**src/rtl/execid_seq.sv**
```systemverilog
// Hierarchical execution-ID sequencer: ZERO/LOAD/INC/DESCEND/ASCEND on 8-bit slots of cur_id.
// Latency: rsp_valid high 2 cycles after the accept cycle (ZERO/LOAD/illegal), NSLOTS+2 for scanning ops.
// Backpressure: one command in flight; cmd_ready only in IDLE, response held until rsp_ready.
// Optional feature macro EXECID_SEQ_ERRCNT_EN: adds err_cnt, a saturating 8-bit error counter output.
module execid_seq #(
    parameter int WIDTH = 32
) (
    input  logic             clk,
    input  logic             rst,
    input  logic             cmd_valid,
    output logic             cmd_ready,
    input  logic [2:0]       cmd_op,
    input  logic [WIDTH-1:0] cmd_data,
    output logic             rsp_valid,
    input  logic             rsp_ready,
    output logic [WIDTH-1:0] rsp_id,
    output logic [1:0]       rsp_err,
    output logic [WIDTH-1:0] cur_id
`ifdef EXECID_SEQ_ERRCNT_EN
    ,
    output logic [7:0]       err_cnt
`endif
);

    localparam int NSLOTS = WIDTH / 8;
    localparam int LW     = (NSLOTS > 1) ? $clog2(NSLOTS) : 1;
    localparam logic [LW-1:0] LAST_SLOT = LW'(NSLOTS - 1);

    localparam logic [2:0] OP_ZERO    = 3'd0;
    localparam logic [2:0] OP_LOAD    = 3'd1;
    localparam logic [2:0] OP_INC     = 3'd2;
    localparam logic [2:0] OP_DESCEND = 3'd3;
    localparam logic [2:0] OP_ASCEND  = 3'd4;

    localparam logic [1:0] ERR_OK     = 2'd0;
    localparam logic [1:0] ERR_NOSLOT = 2'd1;
    localparam logic [1:0] ERR_OVF    = 2'd2;
    localparam logic [1:0] ERR_BADOP  = 2'd3;

    typedef enum logic [1:0] {
        IDLE  = 2'd0,
        SCAN  = 2'd1,
        APPLY = 2'd2,
        RESP  = 2'd3
    } state_t;

    state_t state;
    state_t state_nxt;

    // Latched command
    logic [2:0]       op_q;
    logic [WIDTH-1:0] data_q;

    // Scan results: lowest nonzero slot (lo) and highest zero slot (hz)
    logic [LW-1:0] scan_idx;
    logic [LW-1:0] lo;
    logic          lo_found;
    logic [LW-1:0] hz;
    logic          hz_found;

    // Slot views and candidate results
    logic [7:0]       scan_slot;
    logic [7:0]       lo_slot;
    logic [7:0]       up_slot;
    logic [WIDTH-1:0] inc_id;
    logic [WIDTH-1:0] desc_id;
    logic [WIDTH-1:0] asc_id;
    logic [WIDTH-1:0] op_id;
    logic [1:0]       apply_err;

    logic accept;

    // Only the slot-walking ops need to pass through SCAN.
    function automatic logic is_scan_op(input logic [2:0] op);
        return (op == OP_INC) || (op == OP_DESCEND) || (op == OP_ASCEND);
    endfunction

    assign accept = cmd_valid && cmd_ready;

    // State register
    always_ff @(posedge clk) begin
        if (rst) begin
            state <= IDLE;
        end else begin
            state <= state_nxt;
        end
    end

    // Next-state logic
    always_comb begin
        state_nxt = state;
        case (state)
            IDLE: begin
                if (cmd_valid) begin
                    state_nxt = is_scan_op(cmd_op) ? SCAN : APPLY;
                end
            end
            SCAN: begin
                if (scan_idx == LAST_SLOT) begin
                    state_nxt = APPLY;
                end
            end
            APPLY: begin
                state_nxt = RESP;
            end
            RESP: begin
                if (rsp_ready) begin
                    state_nxt = IDLE;
                end
            end
            default: begin
                state_nxt = IDLE;
            end
        endcase
    end

    // FSM outputs
    always_comb begin
        cmd_ready = (state == IDLE);
    end

    // Capture op and data at accept so later input changes are ignored
    always_ff @(posedge clk) begin
        if (rst) begin
            op_q   <= '0;
            data_q <= '0;
        end else if (accept) begin
            op_q   <= cmd_op;
            data_q <= cmd_data;
        end
    end

    // Walk slots 0..NSLOTS-1, one per cycle, recording lo and hz
    always_ff @(posedge clk) begin
        if (rst) begin
            scan_idx <= '0;
            lo       <= '0;
            lo_found <= 1'b0;
            hz       <= '0;
            hz_found <= 1'b0;
        end else if (accept) begin
            scan_idx <= '0;
            lo       <= '0;
            lo_found <= 1'b0;
            hz       <= '0;
            hz_found <= 1'b0;
        end else if (state == SCAN) begin
            if (scan_slot != 8'd0) begin
                // First nonzero seen wins: that is the innermost level.
                if (!lo_found) begin
                    lo       <= scan_idx;
                    lo_found <= 1'b1;
                end
            end else begin
                // Ascending walk, so the last zero seen is the highest one.
                hz       <= scan_idx;
                hz_found <= 1'b1;
            end
            if (scan_idx != LAST_SLOT) begin
                scan_idx <= scan_idx + LW'(1);
            end
        end
    end

    // Select the slot under scan, slot lo and slot lo+1 without dynamic part-selects
    always_comb begin
        scan_slot = 8'd0;
        lo_slot   = 8'd0;
        up_slot   = 8'd0;
        for (int k = 0; k < NSLOTS; k++) begin
            if (LW'(k) == scan_idx) begin
                scan_slot = cur_id[8*k +: 8];
            end
            if (LW'(k) == lo) begin
                lo_slot = cur_id[8*k +: 8];
            end
            if ((k > 0) && (LW'(k - 1) == lo)) begin
                up_slot = cur_id[8*k +: 8];
            end
        end
    end

    // Candidate IDs for INC/DESCEND/ASCEND; slot math wraps per slot, no carry between slots
    always_comb begin
        inc_id  = cur_id;
        desc_id = cur_id;
        asc_id  = cur_id;
        for (int k = 0; k < NSLOTS; k++) begin
            if (LW'(k) == lo) begin
                inc_id[8*k +: 8] = cur_id[8*k +: 8] + 8'd1;
                asc_id[8*k +: 8] = 8'd0;
            end
            if (LW'(k) == hz) begin
                desc_id[8*k +: 8] = 8'd1;
            end
            if ((k > 0) && (LW'(k - 1) == lo)) begin
                asc_id[8*k +: 8] = cur_id[8*k +: 8] + 8'd1;
            end
        end
    end

    // Pick the result and error code; any error leaves op_id at cur_id
    always_comb begin
        op_id     = cur_id;
        apply_err = ERR_OK;
        case (op_q)
            OP_ZERO: begin
                op_id = '0;
            end
            OP_LOAD: begin
                op_id = data_q;
            end
            OP_INC: begin
                if (!lo_found) begin
                    apply_err = ERR_NOSLOT;
                end else if (lo_slot == 8'hFF) begin
                    apply_err = ERR_OVF;
                end else begin
                    op_id = inc_id;
                end
            end
            OP_DESCEND: begin
                if (!hz_found) begin
                    apply_err = ERR_NOSLOT;
                end else begin
                    op_id = desc_id;
                end
            end
            OP_ASCEND: begin
                if (!lo_found || (lo == LAST_SLOT)) begin
                    apply_err = ERR_NOSLOT;
                end else if (up_slot == 8'hFF) begin
                    apply_err = ERR_OVF;
                end else begin
                    op_id = asc_id;
                end
            end
            default: begin
                apply_err = ERR_BADOP;
            end
        endcase
    end

    // Commit cur_id and the response together on the APPLY edge; drop rsp_valid on handshake
    always_ff @(posedge clk) begin
        if (rst) begin
            cur_id    <= '0;
            rsp_id    <= '0;
            rsp_err   <= ERR_OK;
            rsp_valid <= 1'b0;
        end else if (state == APPLY) begin
            cur_id    <= op_id;
            rsp_id    <= op_id;
            rsp_err   <= apply_err;
            rsp_valid <= 1'b1;
        end else if ((state == RESP) && rsp_ready) begin
            rsp_valid <= 1'b0;
        end
    end

`ifdef EXECID_SEQ_ERRCNT_EN
    // Count failed commands, saturating at 255
    always_ff @(posedge clk) begin
        if (rst) begin
            err_cnt <= 8'd0;
        end else if ((state == APPLY) && (apply_err != ERR_OK) && (err_cnt != 8'hFF)) begin
            err_cnt <= err_cnt + 8'd1;
        end
    end
`endif

endmodule

```
**config.mk**
```make
export PLATFORM = ihp-sg13g2
export DESIGN_NAME = execid_seq
export DESIGN_NICKNAME = d
export VERILOG_FILES = /design/src/rtl/execid_seq.sv
export SDC_FILE = /design/constraint.sdc
export NUM_CORES = 1
export LEC_CHECK = 0
export ABC_CLOCK_PERIOD_IN_PS = 1800
export BUFFER_PORTS_ARGS = -buffer_cell sg13g2_buf_2
export CAP_MARGIN = 20
export CORE_MARGIN = 18
export CORE_UTILIZATION = 44
export DETAILED_ROUTE_END_ITERATION = 12
export HOLD_SLACK_MARGIN = 0.1
export PLACE_DENSITY = 0.78
export RECOVER_POWER = 25
export SLEW_MARGIN = 0
export SYNTH_ARGS = -nofsm -noshare
export SYNTH_HDL_FRONTEND = slang
export SYNTH_SLANG_ARGS = --single-unit
```
**constraint.sdc**
```tcl
create_clock -name clk -period 1.8 [get_ports clk]
set_clock_uncertainty 0.05 [all_clocks]
set_input_delay 0.09 -clock clk [delete_from_list [all_inputs] [get_ports clk]]
set_output_delay 0.09 -clock clk [all_outputs]
set_load 0.05 [all_outputs]
```
**Yosys cells after proc, flatten, opt, wreduce, memory -nomap -nowiden**

Index checks and enable logic that the tools add are counted.

- Flip-flop bits (word level): 80
- Input bits: 39
- Logic and storage cells: 135

- Add/subtract/negate cells: 5
- Equality and inequality tests: 44
- Muxes and demuxes: 45
- Bitwise operators: 2
- Reductions and logical operators: 25

Operators with widths:

| kind | number |
|---|---|
| $mux 8 | 26 |
| $mux 32 | 5 |
| $pmux 32 s5 | 1 |
| $reduce_and 10->1 | 4 |
| $ne 2x2->1 const B | 18 |
| $add 8x1->8 const B | 4 |
| $eq 8x8->1 const B | 2 |
| $mux 2 | 8 |
| $pmux 2 s4 | 2 |
| $eq 2x2->1 const A | 6 |
| $eq 3x2->1 const B | 4 |
| $ne 3x3->1 const B | 3 |
| $eq 2x2->1 const B | 4 |
| $logic_not 2->1 | 4 |
| $reduce_bool 8->1 | 1 |
| $eq 1x2->1 const A | 3 |
| $eq 3x3->1 const B | 2 |
| $reduce_and 2->1 | 3 |
| $reduce_and 3->1 | 2 |
| $reduce_bool 5->1 | 1 |
| $reduce_or 2->1 | 2 |
| $eq 3x1->1 const B | 1 |
| $logic_not 3->1 | 1 |
| $logic_or 1x1->1 | 3 |
| 7 further kinds | 11 |

**Longest topological paths before layout**

Gate-level depths: netlist of run 1.

- Word-level depth: 9
- Depth in mapped cells: 11

**Worst setup path after synthesis of run 1**

Ideal clock, no wire load.

- Path kind: register -> register
- From: reg cur_id[18]
- To: reg cur_id[1]
- Setup time: 129 ps
- Arrival: 1281 ps
- Data required time: 1621 ps
- Path slack: 340 ps
- Cell stages (with the launch flop): 10
- Path buffers: 3
- Clock period less this slack: 1460 ps
- Path through: dfrbpq_1 > buf_2 > nand4_1 > nor4_1 > o21ai_1 > a21o_1 > buf_4 > buf_4 > and4_1 > o21ai_1

- Cells in the longest elaborated chain, start to end: 5
- Elaborated cells between the ends (all ways): 9
- Classes of those cells: eq/ne: 4; mux: 4; reduce/logical: 1

RTL lines:

| element | RTL line | RTL |
|---|---|---|
| from (decl) | 18 | `output logic [WIDTH-1:0] cur_id` |
| from (signal assigned) | 252 | `cur_id <= op_id;` |
| $mux 8 (on tied branches) (2 in series) | 177, 174 |  |
| $eq 8x8->1 (on tied branches) | 232, 216 |  |
| $ne 2x2->1 (no line) | - |  |
| $reduce_and 10->1 (no line) (*) | - |  |

Mark *: on every way between the ends. The rest lies on a longest branch, timed or not.
A chain may end at the register's enable or synchronous reset.

**Worst setup path after layout of run 1**

- From: reg cur_id[18]
- To: reg cur_id[5]

Same word-level chain as after synthesis.

==> results of run 1 <==
-- worst min-delay path: cells and delay by family (launching register included) --
kind | cells | cell delay (ns)
AOI/OAI and AO/OA | 1 | 0.05
DFF | 1 | 0.18
and+or+nand+nor | 1 | 0.04
-- sequential cells by signal (all words and copies together), names as in the netlist, 2 cells and up --
name,cells
lo,2
state,2
op_q,3
cur_id,32
scan_idx,2
rsp_err,2
hz,2
data_q,32
-- logic make-up after synthesis --
family	count (synthesis)	synth area share, %
muxes	16	2.98
other	1	0.0746
DFF	80	40.3
buffers and inverters	129	11.4
AOI/OAI and AO/OA	140	14.1
xor gates and xnor gates	8	1.19
and+or+nand+nor	329	29.9
-- synth_stat cells, types with 7 or more instances --
| master | instances |
|---|---|
| inv_1 | 24 |
| buf_1 | 64 |
| nor2_1 | 36 |
| nand2b_1 | 11 |
| o21ai_1 | 42 |
| buf_4 | 10 |
| nand3_1 | 33 |
| xnor2_1 | 7 |
| mux2_1 | 16 |
| nor2b_1 | 13 |
| nand4_1 | 37 |
| nor3_1 | 11 |
| and4_1 | 19 |
| dfrbpq_1 | 80 |
| a221oi_1 | 8 |
| buf_2 | 26 |
| a21oi_1 | 61 |
| a22oi_1 | 23 |
| nand3b_1 | 8 |
| and2_1 | 14 |
| nand2_1 | 131 |
-- worst paths after layout --
path,to,startpoint,slack (ns),depth (start not counted)
max,cur_id[5]$_SDFFE_PP0P_,cur_id[18]$_SDFFE_PP0P_,0.15,8
min,data_q[21]$_SDFFE_PP0P_,data_q[21]$_SDFFE_PP0P_,0.25,2
max reg2reg,cur_id[5]$_SDFFE_PP0P_,cur_id[18]$_SDFFE_PP0P_,0.15,8
min reg2reg,data_q[21]$_SDFFE_PP0P_,data_q[21]$_SDFFE_PP0P_,0.25,2
-- layout make-up --
cell class                      count  area, um2  area share [%]
Multi-Input combinational cell    493       4690            38.4
Sequential cell                    80       3920            32.0
Timing Repair Buffer              223       2140            17.5
Clock buffer                       17        749            6.12
Tie cell                           80        581            4.74
Inverter                           25        149            1.22
-- per-stage QoR --
stage	setup WS, ns	instances
6_report	0.150	918
5_1_grt	0.0348	918
3_5_place_dp	0.175	863
4_1_cts	0.159	918
2_1_floorplan	0.340	782
3_3_place_gp	0.198	863
-- power by group through the flow --
| stage | Sequential [uW] | Combinational [uW] | Clock, uW |
|---|---|---|---|
| after floorplan | 2550 | 299 | 0 |
| after global placement | 2560 | 389 | 0 |
| after detailed placement | 2560 | 396 | 0 |
| after CTS | 2540 | 448 | 1930 |
| after global routing | 2550 | 499 | 2000 |
| final | 2540 | 451 | 1910 |
-- placed cells by master (no fill, tap or decap), types with 2 or more instances in the layout --
cell / n
a21o_1: 6
a21oi_1: 61
and4_1: 19
dfrbpq_1: 80
buf_2: 78
nand2_1: 131
buf_16: 16
buf_1: 104
nor4_1: 6
nand2b_1: 11
mux2_1: 16
xnor2_1: 7
a22oi_1: 23
dlygate4sd3_1: 38
and3_1: 2
nand3b_1: 8
nor2_1: 36
nor2b_1: 14
buf_8: 3
nor3_1: 11
or2_1: 4
nand4_1: 37
and2_1: 14
a221oi_1: 8
tiehi: 80
o21ai_1: 42
nand3_1: 33
inv_1: 24
-- what timing repair did --
item | in CTS | in global routing
hold buffers | 38 | 0
hold endpoints to repair | 40 | 0
endpoints found under the setup margin | 0 | 0
-- per-layer routing --
layer | vias to the layer above | part of all wire, % | global-route usage [%]
Metal3 | 151 | 45 | 14.1
Metal1 | 2806 | - | -
Metal4 | 6 | 3.4 | 0.0660
Metal5 | - | 0.074 | 0
Metal2 | 2415 | 51 | 21.5
==> results.json, run 1 <==
{
  "setup_violations": 0,
  "area_delta_synth_final_pct": 25.7,
  "power.switching_uw": 877,
  "path_buf_inv": 2,
  "wl_metal2_um": 11100,
  "post-route-util_pct": 56.0,
  "grt-ovfl-total": 0,
  "routed-wl-metal4_um": 730,
  "core_area_mm2": 0.0219,
  "cts_max_path_buffers": 2,
  "portBuffers": 106,
  "synthFlopType": "dfrbpq_1",
  "cpMostUsedCell": "o21ai_1",
  "htree_levels": 4,
  "cts-root-buf": "buf_8",
  "routedWlPerCell_um": 23.7,
  "max_freq_mhz": 606,
  "crit_chain": "nand4_1 -> nor4_1 -> o21ai_1 -> a21o_1 -> buf_8 -> buf_1 -> and4_1 -> o21ai_1",
  "grt_setup_unrepaired": "no",
  "die_area_mm2": 0.0341,
  "seqPwrFrac_pct": 51.9,
  "grt_usage_pct": 8.71,
  "grt_pass1_vias": 5355,
  "ir_worst_vdd_v": 0.0271,
  "start_util_pct": 44.5,
  "comb_power_share_pct": 9.2,
  "fin_crit_sh_pct": 91.6,
  "end_kind": "flop",
  "internal-power_uw": 4020,
  "wirelength_um": 21800,
  "drc": 0,
  "place_area_mm2": 0.0109,
  "hold_class": "flop to flop",
  "synth.largest_area_cell": "dfrbpq_1",
  "hpwlAfterDp_um": 17400,
  "drive_gt1_share_pct": 11.1,
  "worst_path_largest_cell_delay_ns": 0.27,
  "syn_area_mm2": 0.00973,
  "drv_cap": 0,
  "fin_crit_ns": 1.65,
  "cts_tree": "done",
  "final_max_slew_viol_count": 0,
  "cp_data_arrival_time_ns": 1.77,
  "vias_per_cell": 5.86,
  "ys_seq_area_share_pct": 40.3,
  "p_clk_share_pct": 38.9,
  "hold_viol_final": 0,
  "fillers": 1261,
  "final_cell_area_mm2": 0.0122,
  "clk_latency_ns": 0.30,
  "final_nets": 959,
  "yosysWarnings": 1,
  "dr.pass1.iters": 5,
  "worstMarginPinSlew_ns": 0.356,
  "postCtsSetupRepairBufs": 0,
  "gp_congestion": 0.503,
  "tap_cells": 0,
  "cts_resized": 0,
  "ys_ff_latch": 80,
  "clk_pin_slew_ns": 0.03,
  "die_h_um": 185,
  "cp_max_fo": 8,
  "grt_pass1_wl_um": 34400,
  "crit_family": "simple AND/OR/NAND/NOR gates",
  "wl_metal3_um": 9870,
  "ant_nets": 0,
  "drt_iter0_markers": 307,
  "drv_fanout": 1,
  "grt_max_degree": 17,
  "cts_sinks": 80,
  "syn_avg_cell_area_um2": 13.8,
  "failed_checks": "fanout limit",
  "synth_area_leaders": "dfrbpq_1 (40%), nand2_1 (9.8%), a21oi_1 (5.7%)",
  "p_leak_uw": 0.663,
  "timing.hold.ws_ns": 0.250,
  "antenna_found_initial": 0,
  "slowest_stage": "dfrbpq_1",
  "path_class": "flop to flop",
  "status": "complete, but fails checks",
  "p_total_uw": 4900,
  "diodes": 0,
  "cts_made_buffers": 17,
  "die_width_um": 185,
  "vias": 5378,
  "cp_data_required_time_ns": 1.92,
  "maxSlewHeadroom_pct": 85.8,
  "tns_ns": 0,
  "crit_path_start_kind": "flop",
  "io_pins": 107,
  "rows": 39,
  "syn_inst": 703,
  "switching_share_pct": 17.9,
  "power.density_mw_per_mm2": 400,
  "netlist.area_leader.share_pct": 40.3,
  "yosysUniqueCellTypes": 33
}
Note: power is estimated with default switching activity, not from simulation.
==> inputs of run 2 (changes only) <==
--- a/config.mk
+++ b/config.mk
@@ -12,7 +12,7 @@
 export CORE_UTILIZATION = 44
 export DETAILED_ROUTE_END_ITERATION = 12
 export HOLD_SLACK_MARGIN = 0.1
-export PLACE_DENSITY = 0.78
+export PLACE_DENSITY = 0.66
 export RECOVER_POWER = 25
 export SLEW_MARGIN = 0
 export SYNTH_ARGS = -nofsm -noshare
==> results.json, run 2 (same netlist as run 1, synthesis figures left out) <==
{
  "status": "complete, but fails checks",
  "cts_made_buffers": 17,
  "drive_gt1_share_pct": 10.8,
  "grt-ovfl-total": 0,
  "path_class": "flop to flop",
  "cts_sinks": 80,
  "cp_data_required_time_ns": 1.89,
  "ant_nets": 0,
  "final_max_slew_viol_count": 0,
  "crit_chain": "buf_2 -> nor2_1 -> a221oi_1 -> buf_1 -> and2_2 -> buf_1 -> a22oi_1 -> a221oi_1",
  "cp_data_arrival_time_ns": 1.77,
  "die_h_um": 185,
  "die_area_mm2": 0.0341,
  "grt_pass1_wl_um": 36300,
  "start_util_pct": 44.5,
  "drc": 0,
  "hold_path_depth": 2,
  "hold_class": "flop to flop",
  "end_kind": "flop",
  "tap_cells": 0,
  "cts-root-buf": "buf_8",
  "place_area_mm2": 0.0109,
  "cp_max_fo": 8,
  "vias_per_cell": 5.91,
  "maxSlewHeadroom_pct": 85.5,
  "cts_max_path_buffers": 2,
  "fin_crit_sh_pct": 93.1,
  "drv_cap": 0,
  "r2r_start": "op_q[0]$_SDFFE_PP0P_",
  "path_buf_inv": 3,
  "dr.pass1.iters": 5,
  "core_area_mm2": 0.0219,
  "power.density_mw_per_mm2": 401,
  "grt_max_degree": 17,
  "wirelength_um": 22900,
  "hpwlAfterDp_um": 18200,
  "routedWlPerCell_um": 24.8,
  "crit_family": "buffers and inverters",
  "p_total_uw": 4910,
  "portBuffers": 106,
  "layout_commonest_cell": "nand2_1",
  "crit_path_start": "op_q[0]$_SDFFE_PP0P_",
  "p_leak_uw": 0.661,
  "area_delta_synth_final_pct": 25.9,
  "grt_pass1_vias": 5525,
  "max_freq_mhz": 596,
  "r2r_cells": 8,
  "diodes": 0,
  "rr_endpoint": "cur_id[20]$_SDFFE_PP0P_",
  "top_regs": "cur_id (32), data_q (32), op_q (3)",
  "min_to": "data_q[19]$_SDFFE_PP0P_",
  "final_cell_area_mm2": 0.0123,
  "antenna_found_initial": 0,
  "drv_fanout": 1,
  "cts_tree": "done",
  "grt_usage_pct": 9.15,
  "worstMarginPinSlew_ns": 0.364,
  "vias": 5457,
  "failed_checks": "fanout limit",
  "crit_path_start_kind": "flop",
  "worst_path_largest_cell_delay_ns": 0.30,
  "clk_pin_slew_ns": 0.03,
  "htree_levels": 4,
  "hold_viol_final": 0,
  "clk_latency_ns": 0.30,
  "slowest_stage": "dfrbpq_1",
  "fin_crit_ns": 1.68,
  "final_nets": 964,
  "die_width_um": 185,
  "holdCritStartpoint": "data_q[19]$_SDFFE_PP0P_",
  "io_pins": 107,
  "drt_iter0_markers": 341,
  "fillers": 1263,
  "rows": 39,
  "reg2reg_slack_ns": 0.12,
  "setup_violations": 0,
  "ir_worst_vdd_v": 0.00569,
  "post-route-util_pct": 56.0,
  "layout_common_cells": "nand2_1 (131), buf_1 (111), dfrbpq_1 (80), tiehi (80), buf_2 (77)",
  "gp_congestion": 0.512
}
## run 2: changes by cell type in the layout (fill, tap and decap cells not counted)
cell           before  now
buf_2              78   77
nor2b_2             1    2
buf_1             104  111
nor2b_1            14   13
buf_8               3    1
dlygate4sd3_1      38   39
## run 2: worst max-delay path by stage
stage	endpoint	cells past startpoint
2_1_floorplan	cur_id[1]$_SDFFE_PP0P_	9
3_3_place_gp	cur_id[31]$_SDFFE_PP0P_	8
3_5_place_dp	cur_id[30]$_SDFFE_PP0P_	8
4_1_cts	cur_id[28]$_SDFFE_PP0P_	8
5_1_grt	cur_id[31]$_SDFFE_PP0P_	9
6_report	cur_id[20]$_SDFFE_PP0P_	8
## run 2: layout make-up
class	count	area (um2)	share of cell area [%]
tie	80	581	4.74
clock buffer	17	749	6.12
inverter	25	149	1.21
sequential	80	3920	32.0
multi-input combinational	493	4700	38.3
timing repair buffer	228	2160	17.6
## run 2: what timing repair did
action,CTS,global route
setup buffers,0,3
gates resized for setup,0,2
endpoints found under the setup margin,0,19
hold buffers,39,0
hold endpoints to repair,41,0
## run 2: report_power, final
part	internal [uW]	switching, uW
Clock	1330	580
Sequential	2500	41.1
Combinational	193	264
## run 2: metal layers
metal	routed length [um]	GRT usage (%)	vias up
Metal1	-	-	2828
Metal2	11900	22.8	2494
Metal3	10300	14.7	135
Metal4	708	0	0
Metal5	0	0	-
## run 2: metrics by stage
step	std cells	setup slack, ns	TNS, ns	hold WS (ns)
6_report	923	0.123	0	0.249
4_1_cts	920	0.0615	0	0.253
5_1_grt	923	-0.0115	-0.0310	0.263
2_1_floorplan	782	0.340	0	0.126
3_5_place_dp	864	0.0773	0	0.216
3_3_place_gp	864	0.0939	0	0.212
## run 2: worst reg2reg max path, stage by stage, from the launching register on
cell      delay (ns)
dfrbpq_1        0.30
buf_2           0.18
nor2_1          0.09
a221oi_1        0.14
buf_1           0.19
and2_2          0.16
buf_1           0.15
a22oi_1         0.11
a221oi_1        0.16
==> inputs of run 3 (changes only) <==
--- a/config.mk
+++ b/config.mk
@@ -9,10 +9,10 @@
 export BUFFER_PORTS_ARGS = -buffer_cell sg13g2_buf_2
 export CAP_MARGIN = 20
 export CORE_MARGIN = 18
-export CORE_UTILIZATION = 44
+export CORE_UTILIZATION = 55
 export DETAILED_ROUTE_END_ITERATION = 12
 export HOLD_SLACK_MARGIN = 0.1
-export PLACE_DENSITY = 0.66
+export PLACE_DENSITY = 0.79
 export RECOVER_POWER = 25
 export SLEW_MARGIN = 0
 export SYNTH_ARGS = -nofsm -noshare
==> results.json, run 3 (same netlist as run 1, synthesis figures left out) <==
{
  "status": "complete, but fails checks",
  "failed_checks": "fanout limit",
  "antenna_found_initial": 0,
  "grt-ovfl-total": 0,
  "grt_pass1_wl_um": 35700,
  "dr.pass1.iters": 5,
  "grt_use_metal4_pct": 0.208,
  "start_util_pct": 57.2,
  "cts_made_buffers": 17,
  "cts-root-buf": "buf_4",
  "top_regs": "cur_id (32), data_q (32), op_q (3)",
  "cts_sinks": 80,
  "final_max_slew_viol_count": 0,
  "rr_endpoint": "hz_found$_SDFFE_PP0P_",
  "hold_viol_final": 0,
  "min_to": "data_q[29]$_SDFFE_PP0P_",
  "reg2reg_slack_ns": 0.09,
  "dp_cells": 867,
  "vias": 5597,
  "core_area_mm2": 0.0170,
  "layout_commonest_cell": "nand2_1",
  "maxSlewHeadroom_pct": 85.2,
  "setup_violations": 0,
  "io_pins": 107,
  "crit_path_start_kind": "flop",
  "cp_data_required_time_ns": 1.97,
  "portBuffers": 106,
  "tns_ns": 0,
  "p_total_uw": 4140,
  "wirelength_um": 22900,
  "hpwlAfterDp_um": 17600,
  "cts_tree": "done",
  "cp_max_fo": 7,
  "routedWlPerCell_um": 24.6,
  "r2r_start": "cur_id[26]$_SDFFE_PP0P_",
  "vias_per_cell": 6.01,
  "clk_pin_slew_ns": 0.03,
  "grt_pass1_vias": 5459,
  "die_area_mm2": 0.0286,
  "path_class": "flop to flop",
  "rows": 34,
  "holdCritStartpoint": "cmd_data[29]",
  "drv_cap": 0,
  "diodes": 0,
  "area_delta_synth_final_pct": 23.1,
  "drv_fanout": 1,
  "fin_crit_sh_pct": 95.2,
  "die_h_um": 169,
  "grt_usage_pct": 10.8,
  "cp_data_arrival_time_ns": 1.88,
  "grt_max_degree": 17,
  "ir_worst_vdd_v": 0.00560,
  "fin_crit_ns": 1.71,
  "htree_levels": 4,
  "drt_iter0_markers": 405,
  "drive_gt1_share_pct": 10.3,
  "hold_class": "primary input to flop",
  "layout.cells.non_filler": 931,
  "hold_path_depth": 4,
  "power.density_mw_per_mm2": 346,
  "top_usage_layer": "Metal2",
  "ant_nets": 0,
  "cts_max_path_buffers": 2,
  "grtUsagemetal3_pct": 16.6,
  "die_width_um": 169,
  "layout_common_cells": "nand2_1 (131), buf_1 (119), dfrbpq_1 (80), tiehi (80), buf_2 (73)",
  "final_nets": 972,
  "r2r_cells": 7,
  "worstMarginPinSlew_ns": 0.371,
  "gp_congestion": 0.538,
  "p_leak_uw": 0.377,
  "grt_setup_unrepaired": "no",
  "drc": 0,
  "tap_cells": 0,
  "end_kind": "flop",
  "max_freq_mhz": 584,
  "clk_latency_ns": 0.34,
  "grt.metal2_usage_pct": 27.9
}
[run 3: what timing repair did]
item	in CTS	in global routing
setup buffers	0	3
endpoints found under the setup margin	0	19
hold endpoints to repair	46	0
hold buffers	44	0
gates resized for setup	0	1
[run 3: worst max path at each step]
stage | slack, ns | to | depth (start not counted) | from
2_1_floorplan | 0.34 | cur_id[1]$_SDFFE_PP0P_ | 9 | cur_id[18]$_SDFFE_PP0P_
3_3_place_gp | 0.11 | cur_id[2]$_SDFFE_PP0P_ | 8 | lo[0]$_SDFFE_PP0P_
3_5_place_dp | 0.14 | cur_id[19]$_SDFFE_PP0P_ | 7 | cur_id[18]$_SDFFE_PP0P_
4_1_cts | 0.08 | hz_found$_SDFFE_PP0P_ | 7 | cur_id[26]$_SDFFE_PP0P_
5_1_grt | 0.01 | cur_id[9]$_SDFFE_PP0P_ | 8 | lo[0]$_SDFFE_PP0P_
6_report | 0.09 | hz_found$_SDFFE_PP0P_ | 7 | cur_id[26]$_SDFFE_PP0P_
[run 3: through the flow]
stage	worst slack, ns	utilization [%]	hold WS (ns)	instance area, um2
after CTS	0.0795	70.6	0.229	12000
after floorplan	0.340	-	0.126	10300
after global routing	0.0136	70.4	0.228	12000
final	0.0872	70.4	0.247	12000
after global placement	0.109	64.1	0.212	10900
after detailed placement	0.136	64.1	0.214	10900
[run 3: cell type report]
| cell class | instances | area, um2 |
|---|---|---|
| clock buffer | 17 | 392 |
| tie | 80 | 581 |
| multi-input combinational | 493 | 4700 |
| inverter | 25 | 149 |
| timing repair buffer | 236 | 2240 |
| sequential | 80 | 3920 |
| fill | 849 | 5040 |
[run 3: critical path, cell delays in order (launching register included)]
cell and delay [ns]:
dfrbpq_1 0.18, buf_1 0.14, nor4_1 0.22, nand4_1 0.18, nand3_1 0.11, nand3_1 0.16, a221oi_1 0.16, dlygate4sd3_1 0.40
[run 3: where the power goes]
part	switching [uW]	internal [uW]	total, uW
Sequential	42.5	2500	2540
Combinational	270	200	471
Clock	463	670	1130
[run 3: routing by layer]
layer | vias up | routed length, um
Metal5 | - | 30
Metal4 | 10 | 1250
Metal3 | 219 | 9980
Metal2 | 2530 | 11700
Metal1 | 2838 | -
